[src/rtl/usbf_dma_arb.sv]
// Round-robin arbiter sharing one DMA channel among four endpoint register files.
// Each grant lasts up to BURST_MAX acks, followed by GAP idle cycles before re-arbitration.
module usbf_dma_arb #(
  parameter int BURST_MAX = 8,
  parameter int GAP       = 2
) (
  input  logic       clk,
  input  logic       rst,
  input  logic [3:0] ep_dma_req,
  input  logic [3:0] ep_en,
  output logic [3:0] ep_dma_ack,
  output logic       dma_req,
  input  logic       dma_ack,
  output logic [1:0] dma_sel,
  output logic       dma_busy,
  output logic       ack_err
);

  typedef enum logic [1:0] {
    IDLE    = 2'd0,
    GRANT   = 2'd1,
    RELEASE = 2'd2
  } state_t;

  state_t     state_reg, state_next;
  logic [1:0] sel_reg, sel_next;
  logic [1:0] last_reg, last_next;
  logic [3:0] burst_reg, burst_next;
  logic [2:0] gap_reg, gap_next;
  logic       err_reg, err_next;

  logic [3:0] m;
  logic       cur_req;
  logic       fwd;
  logic       go_rel;
  logic [1:0] pick;
  logic [1:0] cand [4];
  logic [3:0] hit;

  assign m       = ep_dma_req & ep_en;
  assign cur_req = m[sel_reg];
  assign fwd     = dma_ack & (state_reg == GRANT) & cur_req;

  // Search order starts just after the previous owner and ends on it.
  genvar gi;
  generate
    for (gi = 0; gi < 4; gi++) begin : g_cand
      assign cand[gi] = last_reg + 2'(gi + 1);
      assign hit[gi]  = m[cand[gi]];
    end
  endgenerate

  always_comb begin
    pick = last_reg;
    for (int k = 3; k >= 0; k--) begin
      if (hit[k]) pick = cand[k];
    end
  end

  always_ff @(posedge clk or negedge rst) begin
    if (!rst) begin
      state_reg <= IDLE;
      sel_reg   <= 2'd0;
      last_reg  <= 2'd3;
      burst_reg <= 4'd0;
      gap_reg   <= 3'd0;
      err_reg   <= 1'b0;
    end else begin
      state_reg <= state_next;
      sel_reg   <= sel_next;
      last_reg  <= last_next;
      burst_reg <= burst_next;
      gap_reg   <= gap_next;
      err_reg   <= err_next;
    end
  end

  always_comb begin
    state_next = state_reg;
    sel_next   = sel_reg;
    last_next  = last_reg;
    burst_next = burst_reg;
    gap_next   = gap_reg;
    go_rel     = 1'b0;
    // Any ack that is not forwarded to an endpoint is stray.
    err_next   = dma_ack & ~fwd;
    case (state_reg)
      IDLE: begin
        if (m != 4'd0) begin
          state_next = GRANT;
          sel_next   = pick;
          burst_next = 4'd0;
        end
      end
      GRANT: begin
        if (!cur_req) begin
          go_rel = 1'b1;
        end else if (dma_ack) begin
          burst_next = burst_reg + 4'd1;
          if (burst_reg == 4'(BURST_MAX - 1)) go_rel = 1'b1;
        end
        if (go_rel) begin
          state_next = RELEASE;
          last_next  = sel_reg;
          gap_next   = 3'(GAP - 1);
        end
      end
      RELEASE: begin
        if (gap_reg == 3'd0) state_next = IDLE;
        else                 gap_next   = gap_reg - 3'd1;
      end
      default: state_next = IDLE;
    endcase
  end

  always_comb begin
    dma_req    = (state_reg == GRANT) & cur_req;
    ep_dma_ack = fwd ? (4'b0001 << sel_reg) : 4'b0000;
    dma_sel    = sel_reg;
    dma_busy   = (state_reg != IDLE);
    ack_err    = err_reg;
  end

endmodule

[config.mk]
export PLATFORM = asap7
export DESIGN_NAME = usbf_dma_arb
export DESIGN_NICKNAME = d
export VERILOG_FILES = /design/src/rtl/usbf_dma_arb.sv
export SDC_FILE = /design/constraint.sdc
export NUM_CORES = 1
export LEC_CHECK = 0
export BUFFER_PORTS_ARGS = -buffer_cell BUFx2_ASAP7_75t_R
export CAP_MARGIN = 25
export CORE_UTILIZATION = 49
export CORNER = TC
export CTS_CLUSTER_DIAMETER = 10
export DETAILED_ROUTE_END_ITERATION = 12
export PLACE_DENSITY_LB_ADDON = 0.25
export SYNTH_ARGS = -nofsm -noshare
export SYNTH_HDL_FRONTEND = slang
export SYNTH_SLANG_ARGS = --single-unit
[constraint.sdc]
# times in ps, capacitances in fF
create_clock -name clk -period 250 [get_ports clk]
set_input_delay 25 -clock clk [delete_from_list [all_inputs] [get_ports clk]]
set_output_delay 25 -clock clk [all_outputs]
set_load 2 [all_outputs]
== Word-level counts from Yosys, hierarchy flattened ==
Cells that the tools add are included.

* Word-level logic and storage cells: 69
* Input port bits: 11
* Bits in registers: 14

* Reduce and logical (&&, ||, !) cells: 11
* $lt $le $gt $ge: 4
* Bitwise gates (word level): 6
* Shift operators: 1
* Equal/unequal tests: 9
* Add/sub/neg operators: 5
* Multiplexer cells: 27

{| class="wikitable"
|+ Operators with widths
! cell !! number
|-
| 2-to-1 mux 4 bit || 4
|-
| less-than comparator 2 x 3 -> 1 bit, second input constant || 4
|-
| 2-to-1 mux 2 bit || 6
|-
| inequality test 2 bit, second input constant || 5
|-
| binary-select mux 1 bit (select 2 bit) || 4
|-
| 2-to-1 mux 1 bit || 8
|-
| case mux 4 bit (2 select lines) || 1
|-
| 2-to-1 mux 3 bit || 2
|-
| case mux 2 bit (3 select lines) || 1
|-
| case mux 3 bit (2 select lines) || 1
|-
| AND reduction 3 bit || 2
|-
| nonzero test 2 bit || 3
|-
| adder 2 bit, second input constant || 2
|-
| adder 4 x 1 -> 4 bit, second input constant || 1
|-
| AND 1 bit || 4
|-
| AND 4 bit || 1
|-
| == test 4 x 3 -> 1 bit, second input constant || 1
|-
| AND reduction 2 bit || 2
|-
| AND reduction 4 bit || 1
|-
| nonzero test 4 bit || 1
|-
| left shift 1 x 2 -> 4 bit, first input constant || 1
|-
| zero test 3 bit || 1
|-
| subtractor 3 x 1 -> 3 bit, second input constant || 1
|-
| adder 2 x 1 -> 2 bit, second input constant || 1
|-
| 5 further kinds || 5
|}

== Longest topological paths before layout ==
Gate-level depths: netlist of the first run.

* Depth in word-level cells: 7
* Gate-level depth with buffers: 7
* Gate-level depth less buffers: 5

== Worst setup path after synthesis of the first run ==
Ideal clock, no wire load.

* Path kind: register -> output
* Start: reg sel_reg[1], in the netlist dma_sel[1]
* End: out ep_dma_ack[0]
* Path slack: -26.5 ps
* Buffers on the path: 0
* Cell stages (with the launch flop): 6
* Required time: 225.0 ps
* Arrival time: 251.5 ps
* Cell sequence: DFFASRHQNx1 -> INVx3 -> OA211x2 -> OR4x2 -> NOR2x2 -> AND3x2

* Cells in the longest elaborated chain, start to end: 4
* Elaborated cells on any way between the ends: 5

{| class="wikitable"
|+ RTL lines
! what !! line !! source
|-
| from (decl) || 26 || <nowiki>logic [1:0] sel_reg, sel_next;</nowiki>
|-
| from (signal assigned) || 70 || <nowiki>sel_reg <= sel_next;</nowiki>
|-
| binary-select mux 1 bit (select 2 bit) || 41 || <nowiki>assign cur_req = m[sel_reg];</nowiki>
|-
| 2-to-1 mux 1 bit (implied by the code) || 41 ||
|-
| AND 1 bit || 42 || <nowiki>assign fwd = dma_ack & (state_reg == GRANT) & cur_req;</nowiki>
|-
| 2-to-1 mux 4 bit (*) || 118 || <nowiki>ep_dma_ack = fwd ? (4'b0001 << sel_reg) : 4'b0000;</nowiki>
|-
| to (decl) || 11 || <nowiki>output logic [3:0] ep_dma_ack,</nowiki>
|}

Every way passes the cells marked *; elsewhere a longest branch is shown, timed or not. The select of a mux whose other input is x is not followed.

== Worst setup path after layout of the first run ==
* Start: reg sel_reg[0], in the netlist dma_sel[0]
* End: out ep_dma_ack[2]

Same word-level chain as after synthesis.

==> results of run 1 <==
[final timing paths]
path / startpoint / to / slack (ps) / depth (start not counted)
max: dma_sel[0] / ep_dma_ack[2] / -66 / 7
min: rst / last_reg[0] / 2 / 3
min in group clk: dma_ack / ack_err / 3 / 2
max reg2reg: dma_sel[0] / burst_reg[1] / -24 / 8
max in group asynchronous: rst / burst_reg[3] / 195 / 4
min reg2reg: gap_reg[2] / gap_reg[2] / 62 / 1
[power by group]
part | switching [W] | leakage, nW | internal [W]
clock | 0.0000212 | 0.443 | 0.0000257
sequential | 0.0000224 | 2.32 | 0.0000866
combinational | 0.000111 | 11.8 | 0.000126
[synthesized netlist by cell type]
master,instances,area (µm²)
DFFASRHQNx1,14,5.31
INVx1,11,0.481
NAND2x1,10,0.875
OA21x2,8,0.816
AO21x1,7,0.612
AND2x2,6,0.525
OR3x1,5,0.437
AND3x1,4,0.350
AND3x2,4,0.408
AND4x1,4,0.408
INVx3,3,0.219
NOR2x1,3,0.262
AO32x1,2,0.233
BUFx6f,2,0.292
OAI21x1,2,0.233
OR2x2,2,0.175
AO221x1,1,0.146
AO221x2,1,0.160
AO32x2,1,0.131
AOI211x1,1,0.175
BUFx2,1,0.0729
NAND3x1,1,0.160
NOR2x2,1,0.146
NOR3x1,1,0.160
OA211x2,1,0.117
OA31x2,1,0.219
OR4x1,1,0.102
OR4x2,1,0.117
TIEHIx1,1,0.0437
XOR2x2,1,0.160
[worst max-delay path, delay by kind of cell, from the launching register on]
family	cells	cell delay, ps
compound gates	1	38
buf+inv	2	45
simple gates	4	106
flops	1	59
[layout by cell type (no fill, tap or decap), types with 2 or more instances in the layout]
cell,n
TIEHIx1,14
DFFASRHQNx1,14
INVx1,11
NAND2x1,8
OR3x1,5
OR2x2,2
BUFx6f,3
INVx3,3
AND3x1,4
AND3x2,4
AO32x1,2
AND4x1,4
NAND2x2,2
OA21x2,8
AND2x2,6
OAI21x1,2
BUFx3,17
AO21x1,7
BUFx2,21
NOR2x1,3
[layout make-up]
type / instances / area share (%)
inverters: 14 / 3.76
tie cells: 14 / 3.29
repair buffers: 38 / 17.4
clock buffers: 4 / 2.12
multi-input cells: 69 / 38.9
well taps: 38 / 5.96
flip-flops and latches: 14 / 28.5
[repair_timing]
item,CTS,global route
gates resized for setup,6,3
setup buffers,1,2
gates cloned,0,0
hold buffers,3,0
setup endpoints to repair,11,14
pin swaps,9,5
hold endpoints to repair,14,0
[metrics by stage]
stage               util (%)  setup WS [ps]  setup TNS [ps]  cells
global route            70.0          -73.0            -513    191
detailed placement      66.2          -20.8            -123    183
finish                  70.0          -66.1            -421    191
floorplan                  -          -21.7            -118    114
CTS                     69.5          -67.6            -418    191
global placement        66.2          -15.5           -81.7    183
[routing by layer]
| layer | up-vias | share of wire (%) | track usage [%] |
|---|---|---|---|
| M1 | 439 | - | - |
| M2 | 573 | 37 | 13.0 |
| M3 | 55 | 51 | 13.1 |
| M4 | 7 | 8.9 | 2.11 |
| M5 | 0 | 2.0 | 2.08 |
| M6 | 0 | 0 | 0 |
| M7 | - | 0 | 0 |
[cell families after synthesis]
logic type | Yosys count | synth area share, %
AOI/OAI and AO/OA | 25 | 21.0
DFF | 14 | 39.2
other | 1 | 0.323
xor gates and xnor gates | 1 | 1.18
buffers and inverters | 17 | 7.86
and+or+nand+nor | 43 | 30.5
==> impl_metrics.py, run 1 <==
metrics = {
    "global_route": {
        "first_global_vias": 1020,
        "grt.total_usage_pct": 6.23,
        "overflow": 0,
        "grt_pass1_wl_um": 416,
        "grt_max_degree": 13,
    },
    "cells_and_area": {
        "drive_gt1_share_pct": 48.4,
        "layout.nets": 165,
        "areaGrowthSynthToFinish_pct": 37.4,
        "antenna_cells": 0,
        "fin_area_um2": 18.6,
        "regArea_um2": 5.31,
        "largest_reg_flops": 4,
        "fillers": 164,
        "multiInputGateArea_um2": 7.25,
    },
    "critical_path": {
        "slowest_stage": "DFFASRHQNx1",
        "crit_path_max_incr_delay_ps": 59,
        "crit_fanout": 6,
        "startpoint_type": "register",
        "cp.arrival_ps": 291,
        "cp_cell_sequence": "BUFx3, NAND3x1, OA211x2, OR4x2, NOR2x2, AND3x2, BUFx3",
        "path_class": "register to output pin",
        "cp-end-kind": "output pin",
        "cp_common_cell": "BUFx3",
        "cp.required_ps": 225,
    },
    "clocking": {
        "clk_latency_ps": 42,
        "htreeDepth": 1,
        "cts_buffer_depth": 2,
        "clk_pin_slew_ps": 26,
        "cts_inserted_buffers": 3,
        "clock-root-buffer": "BUFx2",
        "cts_tree": "built",
        "numClockSinks": 14,
    },
    "pwr": {
        "p_per_area_nw_per_um2": 21100,
        "power.leakage_nw": 14.6,
        "p_total_w": 0.000392,
        "peakVddDrop_uv": 9270,
    },
    "detailed_routing": {
        "wl_m2_um": 91,
        "wl_per_cell_um": 1.29,
        "dr_wl_m3_um": 126,
        "m4_length_um": 22,
        "drt-initial-drc-count": 27,
        "postRouteAntennaNets": 0,
        "drt-total-wl_um": 246,
        "drc": 0,
        "vias_per_cell": 5.62,
        "num_vias": 1074,
        "drtPass1Iterations": 2,
    },
    "synthesis": {
        "synth_cell_types": 30,
        "synthCells": 101,
        "netlist_area_um2": 13.5,
        "ys_ff_latch": 14,
        "ys_seq_area_share_pct": 39.2,
        "syn-mean-instance-area_um2": 0.134,
        "synth_warnings": 1,
    },
    "run": {
        "max_cap_viol_count": 0,
    },
    "sta": {
        "rsz0062_at_grt": "yes",
        "setup_viol": 14,
        "worst_hold_slack_ps": 2.50,
        "slew_headroom_pct": 81.0,
        "hold_viol": 0,
        "slew_viol_final": 0,
        "finalClockSkew_ps": 3.49,
        "worst_pin_slew_ps": 60.9,
        "fin_ws_ps": -66.1,
        "min_period_ps": 316,
        "fin_crit_sh_pct": 126,
        "fmax_ghz": 3.16,
    },
    "worst_hold_path": {
        "hold_path.class": "input pin to asynchronous set/reset pin",
    },
    "floorplanning": {
        "die_y_um": 7.26,
        "core_area_um2": 26.6,
        "rows": 19,
        "dieArea_um2": 52.7,
        "die_w_um": 7.26,
        "ios": 20,
        "start_util_pct": 50.9,
    },
    "outcome": {
        "status": "finished, violations left",
        "violations": "negative setup slack",
    },
    "placement": {
        "place_area_um2": 17.6,
        "gp_congestion": 0.505,
        "dp_hpwl_um": 205,
        "numPortBuffers": 19,
    },
}
No activity file was read; power rests on OpenSTA's default activity.
==> run 2, diff against run 1 <==
--- a/config.mk
+++ b/config.mk
@@ -5,9 +5,10 @@
 export SDC_FILE = /design/constraint.sdc
 export NUM_CORES = 1
 export LEC_CHECK = 0
+export ABC_AREA = 1
 export BUFFER_PORTS_ARGS = -buffer_cell BUFx2_ASAP7_75t_R
 export CAP_MARGIN = 25
-export CORE_UTILIZATION = 49
+export CORE_UTILIZATION = 50
 export CORNER = TC
 export CTS_CLUSTER_DIAMETER = 10
 export DETAILED_ROUTE_END_ITERATION = 12
==> impl_metrics.py, run 2 <==
metrics = {
    "outcome": {
        "status": "finished, violations left",
        "violations": "negative setup slack",
    },
    "floorplanning": {
        "die_y_um": 7.97,
        "die_w_um": 7.97,
        "start_util_pct": 52.9,
        "ios": 20,
        "core_area_um2": 33.7,
        "dieArea_um2": 63.5,
        "rows": 21,
    },
    "placement": {
        "placed_cells": 224,
        "numPortBuffers": 19,
        "dp_hpwl_um": 272,
        "gp_congestion": 0.506,
    },
    "cells_and_area": {
        "fillers": 189,
        "fin_cells": 245,
        "multiInputGateArea_um2": 11.1,
        "antenna_cells": 0,
        "mostFrequentLayoutCells": "NAND2x1, BUFx3, BUFx2",
        "layout_commonest_cell": "NAND2x1",
        "regArea_um2": 5.31,
        "utilization_pct": 69.8,
        "largest_reg_flops": 4,
        "drive_gt1_share_pct": 33.5,
        "areaGrowthSynthToFinish_pct": 32.1,
        "layout.nets": 215,
    },
    "global_route": {
        "grt_pass1_wl_um": 558,
        "overflow": 0,
        "first_global_vias": 1327,
        "grt_max_degree": 13,
        "grt.total_usage_pct": 7.30,
    },
    "pwr": {
        "p_per_area_nw_per_um2": 22000,
        "peakVddDrop_uv": 6120,
        "power.leakage_nw": 18.2,
    },
    "sta": {
        "rsz0062_at_grt": "yes",
        "slew_viol_final": 0,
        "min_period_ps": 281,
        "fin_ws_ps": -31.1,
        "fin_crit_sh_pct": 112,
        "finalClockSkew_ps": 3.06,
        "hold_viol": 0,
        "worst_pin_slew_ps": 62.5,
        "fmax_ghz": 3.56,
        "slew_headroom_pct": 80.5,
        "setup_viol": 11,
    },
    "clocking": {
        "numClockSinks": 14,
        "htreeDepth": 1,
        "clock-root-buffer": "BUFx2",
        "cts_inserted_buffers": 3,
        "clk_latency_ps": 43,
        "cts_buffer_depth": 2,
        "clk_pin_slew_ps": 27,
        "cts_tree": "built",
    },
    "critical_path": {
        "cp.arrival_ps": 256,
        "crit_fanout": 4,
        "cp-startpoint": "dma_sel[0]",
        "crit_buf_inv": 2,
        "cp-end-kind": "output pin",
        "cp_cell_sequence": "BUFx6f, AND2x4, AO22x2, OAI21x1, NOR2x1, AND3x1, BUFx3",
        "r2r_slack_ps": -10,
        "setup.worst_path.end": "ep_dma_ack[1]",
        "regToRegEndpoint": "burst_reg[2]",
        "r2r_start": "dma_sel[0]",
        "slowest_stage": "DFFASRHQNx1",
        "crit_cells": 7,
        "startpoint_type": "register",
        "crit_path_max_incr_delay_ps": 65,
        "cp.required_ps": 225,
        "path_class": "register to output pin",
        "cp_top_family": "flip-flops",
        "worstRegToRegCells": 9,
    },
    "detailed_routing": {
        "num_vias": 1326,
        "vias_per_cell": 5.41,
        "drt-total-wl_um": 334,
        "drt-initial-drc-count": 10,
        "postRouteAntennaNets": 0,
        "drtPass1Iterations": 2,
        "wl_per_cell_um": 1.36,
        "drc": 0,
    },
    "synthesis": {
        "synth_area_leaders": "DFFASRHQNx1, NAND2x1, NOR2x1",
        "synth_warnings": 1,
        "yosysMostFrequentCell": "NAND2x1",
        "async_reset_ff_share_pct": 100,
        "netlist_area_um2": 17.8,
        "synth_cell_types": 25,
        "yosys_most_used_dff": "DFFASRHQNx1",
        "synth_top_cells_by_count": "NAND2x1, NOR2x1, INVx1",
        "synth_top_area_share_pct": 29.8,
        "yosysTopAreaCell": "DFFASRHQNx1",
        "ys_ff_latch": 14,
        "syn-mean-instance-area_um2": 0.123,
        "synthCells": 145,
        "ys_seq_area_share_pct": 29.8,
    },
    "worst_hold_path": {
        "hold_path.class": "input pin to asynchronous set/reset pin",
    },
    "run": {
        "max_cap_viol_count": 0,
    },
}
-- run 2: worst reg2reg max path, stage delays in order, from the launching register on --
cell	delay (ps)
DFFASRHQNx1	65
BUFx6f	27
AND2x4	22
NAND2x1	10
OA21x2	24
AOI21x1	18
BUFx3	25
AOI21x1	22
NAND2x1	19
NAND2x2	12
-- run 2: repair_timing --
item | 4_1_cts | 5_1_grt
hold buffers | 4 | 0
endpoints found under the setup margin | 11 | 13
resized for setup | 7 | 1
setup buffers | 7 | 6
pin swaps | 13 | 6
endpoints found under the hold margin | 14 | 0
-- run 2: where the power goes --
group	leakage [nW]	switching, W	total [W]	internal, W
registers	2.27	0.0000177	0.000107	0.0000894
clock network	0.443	0.0000224	0.0000481	0.0000257
logic	15.4	0.000205	0.000363	0.000158
-- run 2: per-layer routing --
metal / vias to the layer above / GRT usage (%) / wire [µm]
M4: 13 / 2.25 / 22
M6: 0 / 0 / 0
M1: 557 / - / -
M7: - / 0 / 0
M5: 0 / 3.02 / 15
M3: 44 / 17.0 / 190
M2: 712 / 13.1 / 106
-- run 2: area by class of cell --
type | count | share of cell area (%)
clock buffers | 4 | 1.67
flip-flops and latches | 14 | 22.6
tie cells | 14 | 2.60
inverters | 21 | 4.34
multi-input cells | 106 | 47.4
well taps | 42 | 5.21
repair buffers | 44 | 16.2
-- run 2: how the worst min path moves through the flow --
stage	start	to	cells after the start
after floorplan	rst	last_reg[0]	0
after global placement	rst	ack_err	1
after detailed placement	rst	state_reg[1]	1
after CTS	rst	last_reg[0]	4
after global routing	rst	last_reg[1]	4
final	rst	last_reg[0]	4
-- run 2: logic make-up (layout without fill, tap and decap cells) --
logic type | count (synthesis) | after routing | synth area share (%)
AOI/OAI and AO/OA | 30 | 30 | 19.7
buffers and inverters | 24 | 69 | 7.78
and+or+nand+nor | 72 | 72 | 38.8
other | 1 | 14 | 0.246
DFF | 14 | 14 | 29.8
xor gates and xnor gates | 4 | 4 | 3.60
-- run 2: through the flow --
step	setup slack, ps	total power [W]	setup TNS (ps)	cell area (µm²)	hold WS [ps]
after CTS	-32.3	0.000503	-168	23.0	15.2
final	-31.1	0.000518	-189	23.5	15.4
after global placement	-1.38	0.000424	-1.38	21.5	34.6
after detailed placement	-2.79	0.000430	-10.3	21.5	34.8
after global routing	-41.6	0.000540	-291	23.5	14.8
after floorplan	-3.85	0.000379	-11.1	18.4	-1.67
==> run 3, diff against run 2 <==
--- a/config.mk
+++ b/config.mk
@@ -13,6 +13,7 @@
 export CTS_CLUSTER_DIAMETER = 10
 export DETAILED_ROUTE_END_ITERATION = 12
 export PLACE_DENSITY_LB_ADDON = 0.25
+export RECOVER_POWER = 100
 export SYNTH_ARGS = -nofsm -noshare
 export SYNTH_HDL_FRONTEND = slang
 export SYNTH_SLANG_ARGS = --single-unit
==> impl_metrics.py, run 3 (synthesis gave the netlist of run 2 again) <==
metrics = {
    "sta": {
        "min_period_ps": 281,
        "rsz0062_at_grt": "yes",
        "slew_viol_final": 0,
        "worst_pin_slew_ps": 62.5,
        "fmax_ghz": 3.56,
        "hold_viol": 0,
        "worst_hold_slack_ps": 15.4,
        "fin_ws_ps": -31.1,
        "fin_crit_sh_pct": 112,
        "finalClockSkew_ps": 3.06,
        "slew_headroom_pct": 80.5,
        "setup-tns-final_ps": -189,
        "setup_viol": 11,
    },
    "critical_path": {
        "r2r_slack_ps": -10,
        "regToRegEndpoint": "burst_reg[2]",
        "cp-end-kind": "output pin",
        "cp.required_ps": 225,
        "cp.arrival_ps": 256,
        "crit_fanout": 4,
        "startpoint_type": "register",
        "r2r_start": "dma_sel[0]",
        "path_class": "register to output pin",
        "setup.worst_path.end": "ep_dma_ack[1]",
        "cp-startpoint": "dma_sel[0]",
        "worstRegToRegCells": 9,
    },
    "run": {
        "max_cap_viol_count": 0,
    },
    "outcome": {
        "violations": "negative setup slack",
        "status": "finished, violations left",
    },
    "clocking": {
        "htreeDepth": 1,
        "cts_buffer_depth": 2,
        "clk_pin_slew_ps": 27,
        "cts_inserted_buffers": 3,
        "cts_tree": "built",
        "clk_latency_ps": 43,
        "numClockSinks": 14,
        "clock-root-buffer": "BUFx2",
    },
    "pwr": {
        "p_total_w": 0.000517,
        "p_per_area_nw_per_um2": 22000,
        "peakVddDrop_uv": 6120,
        "power.leakage_nw": 18.1,
    },
    "placement": {
        "gp_congestion": 0.506,
        "post-place-ws_ps": -2.79,
        "placed_cells": 224,
        "dp_hpwl_um": 272,
        "numPortBuffers": 19,
    },
    "cells_and_area": {
        "regArea_um2": 5.31,
        "fillers": 190,
        "multiInputGateArea_um2": 11.1,
        "layout.nets": 215,
        "mostFrequentLayoutCells": "NAND2x1, BUFx2, BUFx3",
        "layout_commonest_cell": "NAND2x1",
        "drive_gt1_share_pct": 33.5,
        "areaGrowthSynthToFinish_pct": 32.0,
        "fin_cells": 245,
        "largest_reg_flops": 4,
        "antenna_cells": 0,
    },
    "global_route": {
        "grt_pass1_wl_um": 558,
        "grt.total_usage_pct": 7.30,
        "first_global_vias": 1327,
        "grt_max_degree": 13,
        "overflow": 0,
    },
    "detailed_routing": {
        "num_vias": 1330,
        "drtPass1Iterations": 2,
        "wl_per_cell_um": 1.36,
        "vias_per_cell": 5.43,
        "drc": 0,
        "drt-total-wl_um": 334,
        "drt-initial-drc-count": 10,
        "postRouteAntennaNets": 0,
    },
    "floorplanning": {
        "die_w_um": 7.97,
        "dieArea_um2": 63.5,
        "rows": 21,
        "die_y_um": 7.97,
        "core_area_um2": 33.7,
        "ios": 20,
        "start_util_pct": 52.9,
    },
    "worst_hold_path": {
        "hold_path.class": "input pin to asynchronous set/reset pin",
    },
}
-- run 3: worst max-delay path, cell delays in order (launching register included) --
cell         delay, ps
DFFASRHQNx1         65
BUFx6f              26
AND2x4              22
AO22x2              29
OAI21x1             19
NOR2x1              14
AND3x1              18
BUFx3               19
-- run 3: stage by stage --
stage	instance area [µm²]	util, %
2_1_floorplan	18.4	-
3_3_place_gp	21.5	63.8
3_5_place_dp	21.5	63.8
4_1_cts	23.0	68.2
5_1_grt	23.5	69.8
6_report	23.5	69.8
-- run 3: final cells by class --
type | instances | area share, %
inverters | 21 | 4.34
repair buffers | 44 | 16.2
well taps | 42 | 5.21
flip-flops and latches | 14 | 22.6
clock buffers | 4 | 1.67
tie cells | 14 | 2.61
multi-input cells | 106 | 47.4
-- run 3: power breakdown --
group | internal (W) | switching [W]
Combinational | 0.000157 | 0.000205
Clock | 0.0000257 | 0.0000224
Sequential | 0.0000894 | 0.0000176
Total | 0.000273 | 0.000245
-- run 3: worst min-delay path by stage --
stage / from / end / slack [ps] / depth (start not counted)
2_1_floorplan: rst / last_reg[0] / -2 / 0
3_3_place_gp: rst / ack_err / 35 / 1
3_5_place_dp: rst / state_reg[1] / 35 / 1
4_1_cts: rst / last_reg[0] / 15 / 4
5_1_grt: rst / last_reg[1] / 15 / 4
6_report: rst / last_reg[0] / 15 / 4
-- run 3: metal layers --
layer | GRT usage, % | wire [µm]
M7 | 0 | 0
M6 | 0 | 0
M5 | 3.02 | 15
M4 | 2.25 | 22
M3 | 17.0 | 190
M2 | 13.1 | 106
-- run 3: repair_timing --
action	in CTS	in global routing
setup buffers	7	6
pin swaps	13	6
setup endpoints to repair	11	13
hold endpoints to repair	14	0
resized for setup	7	1
hold buffers	4	0
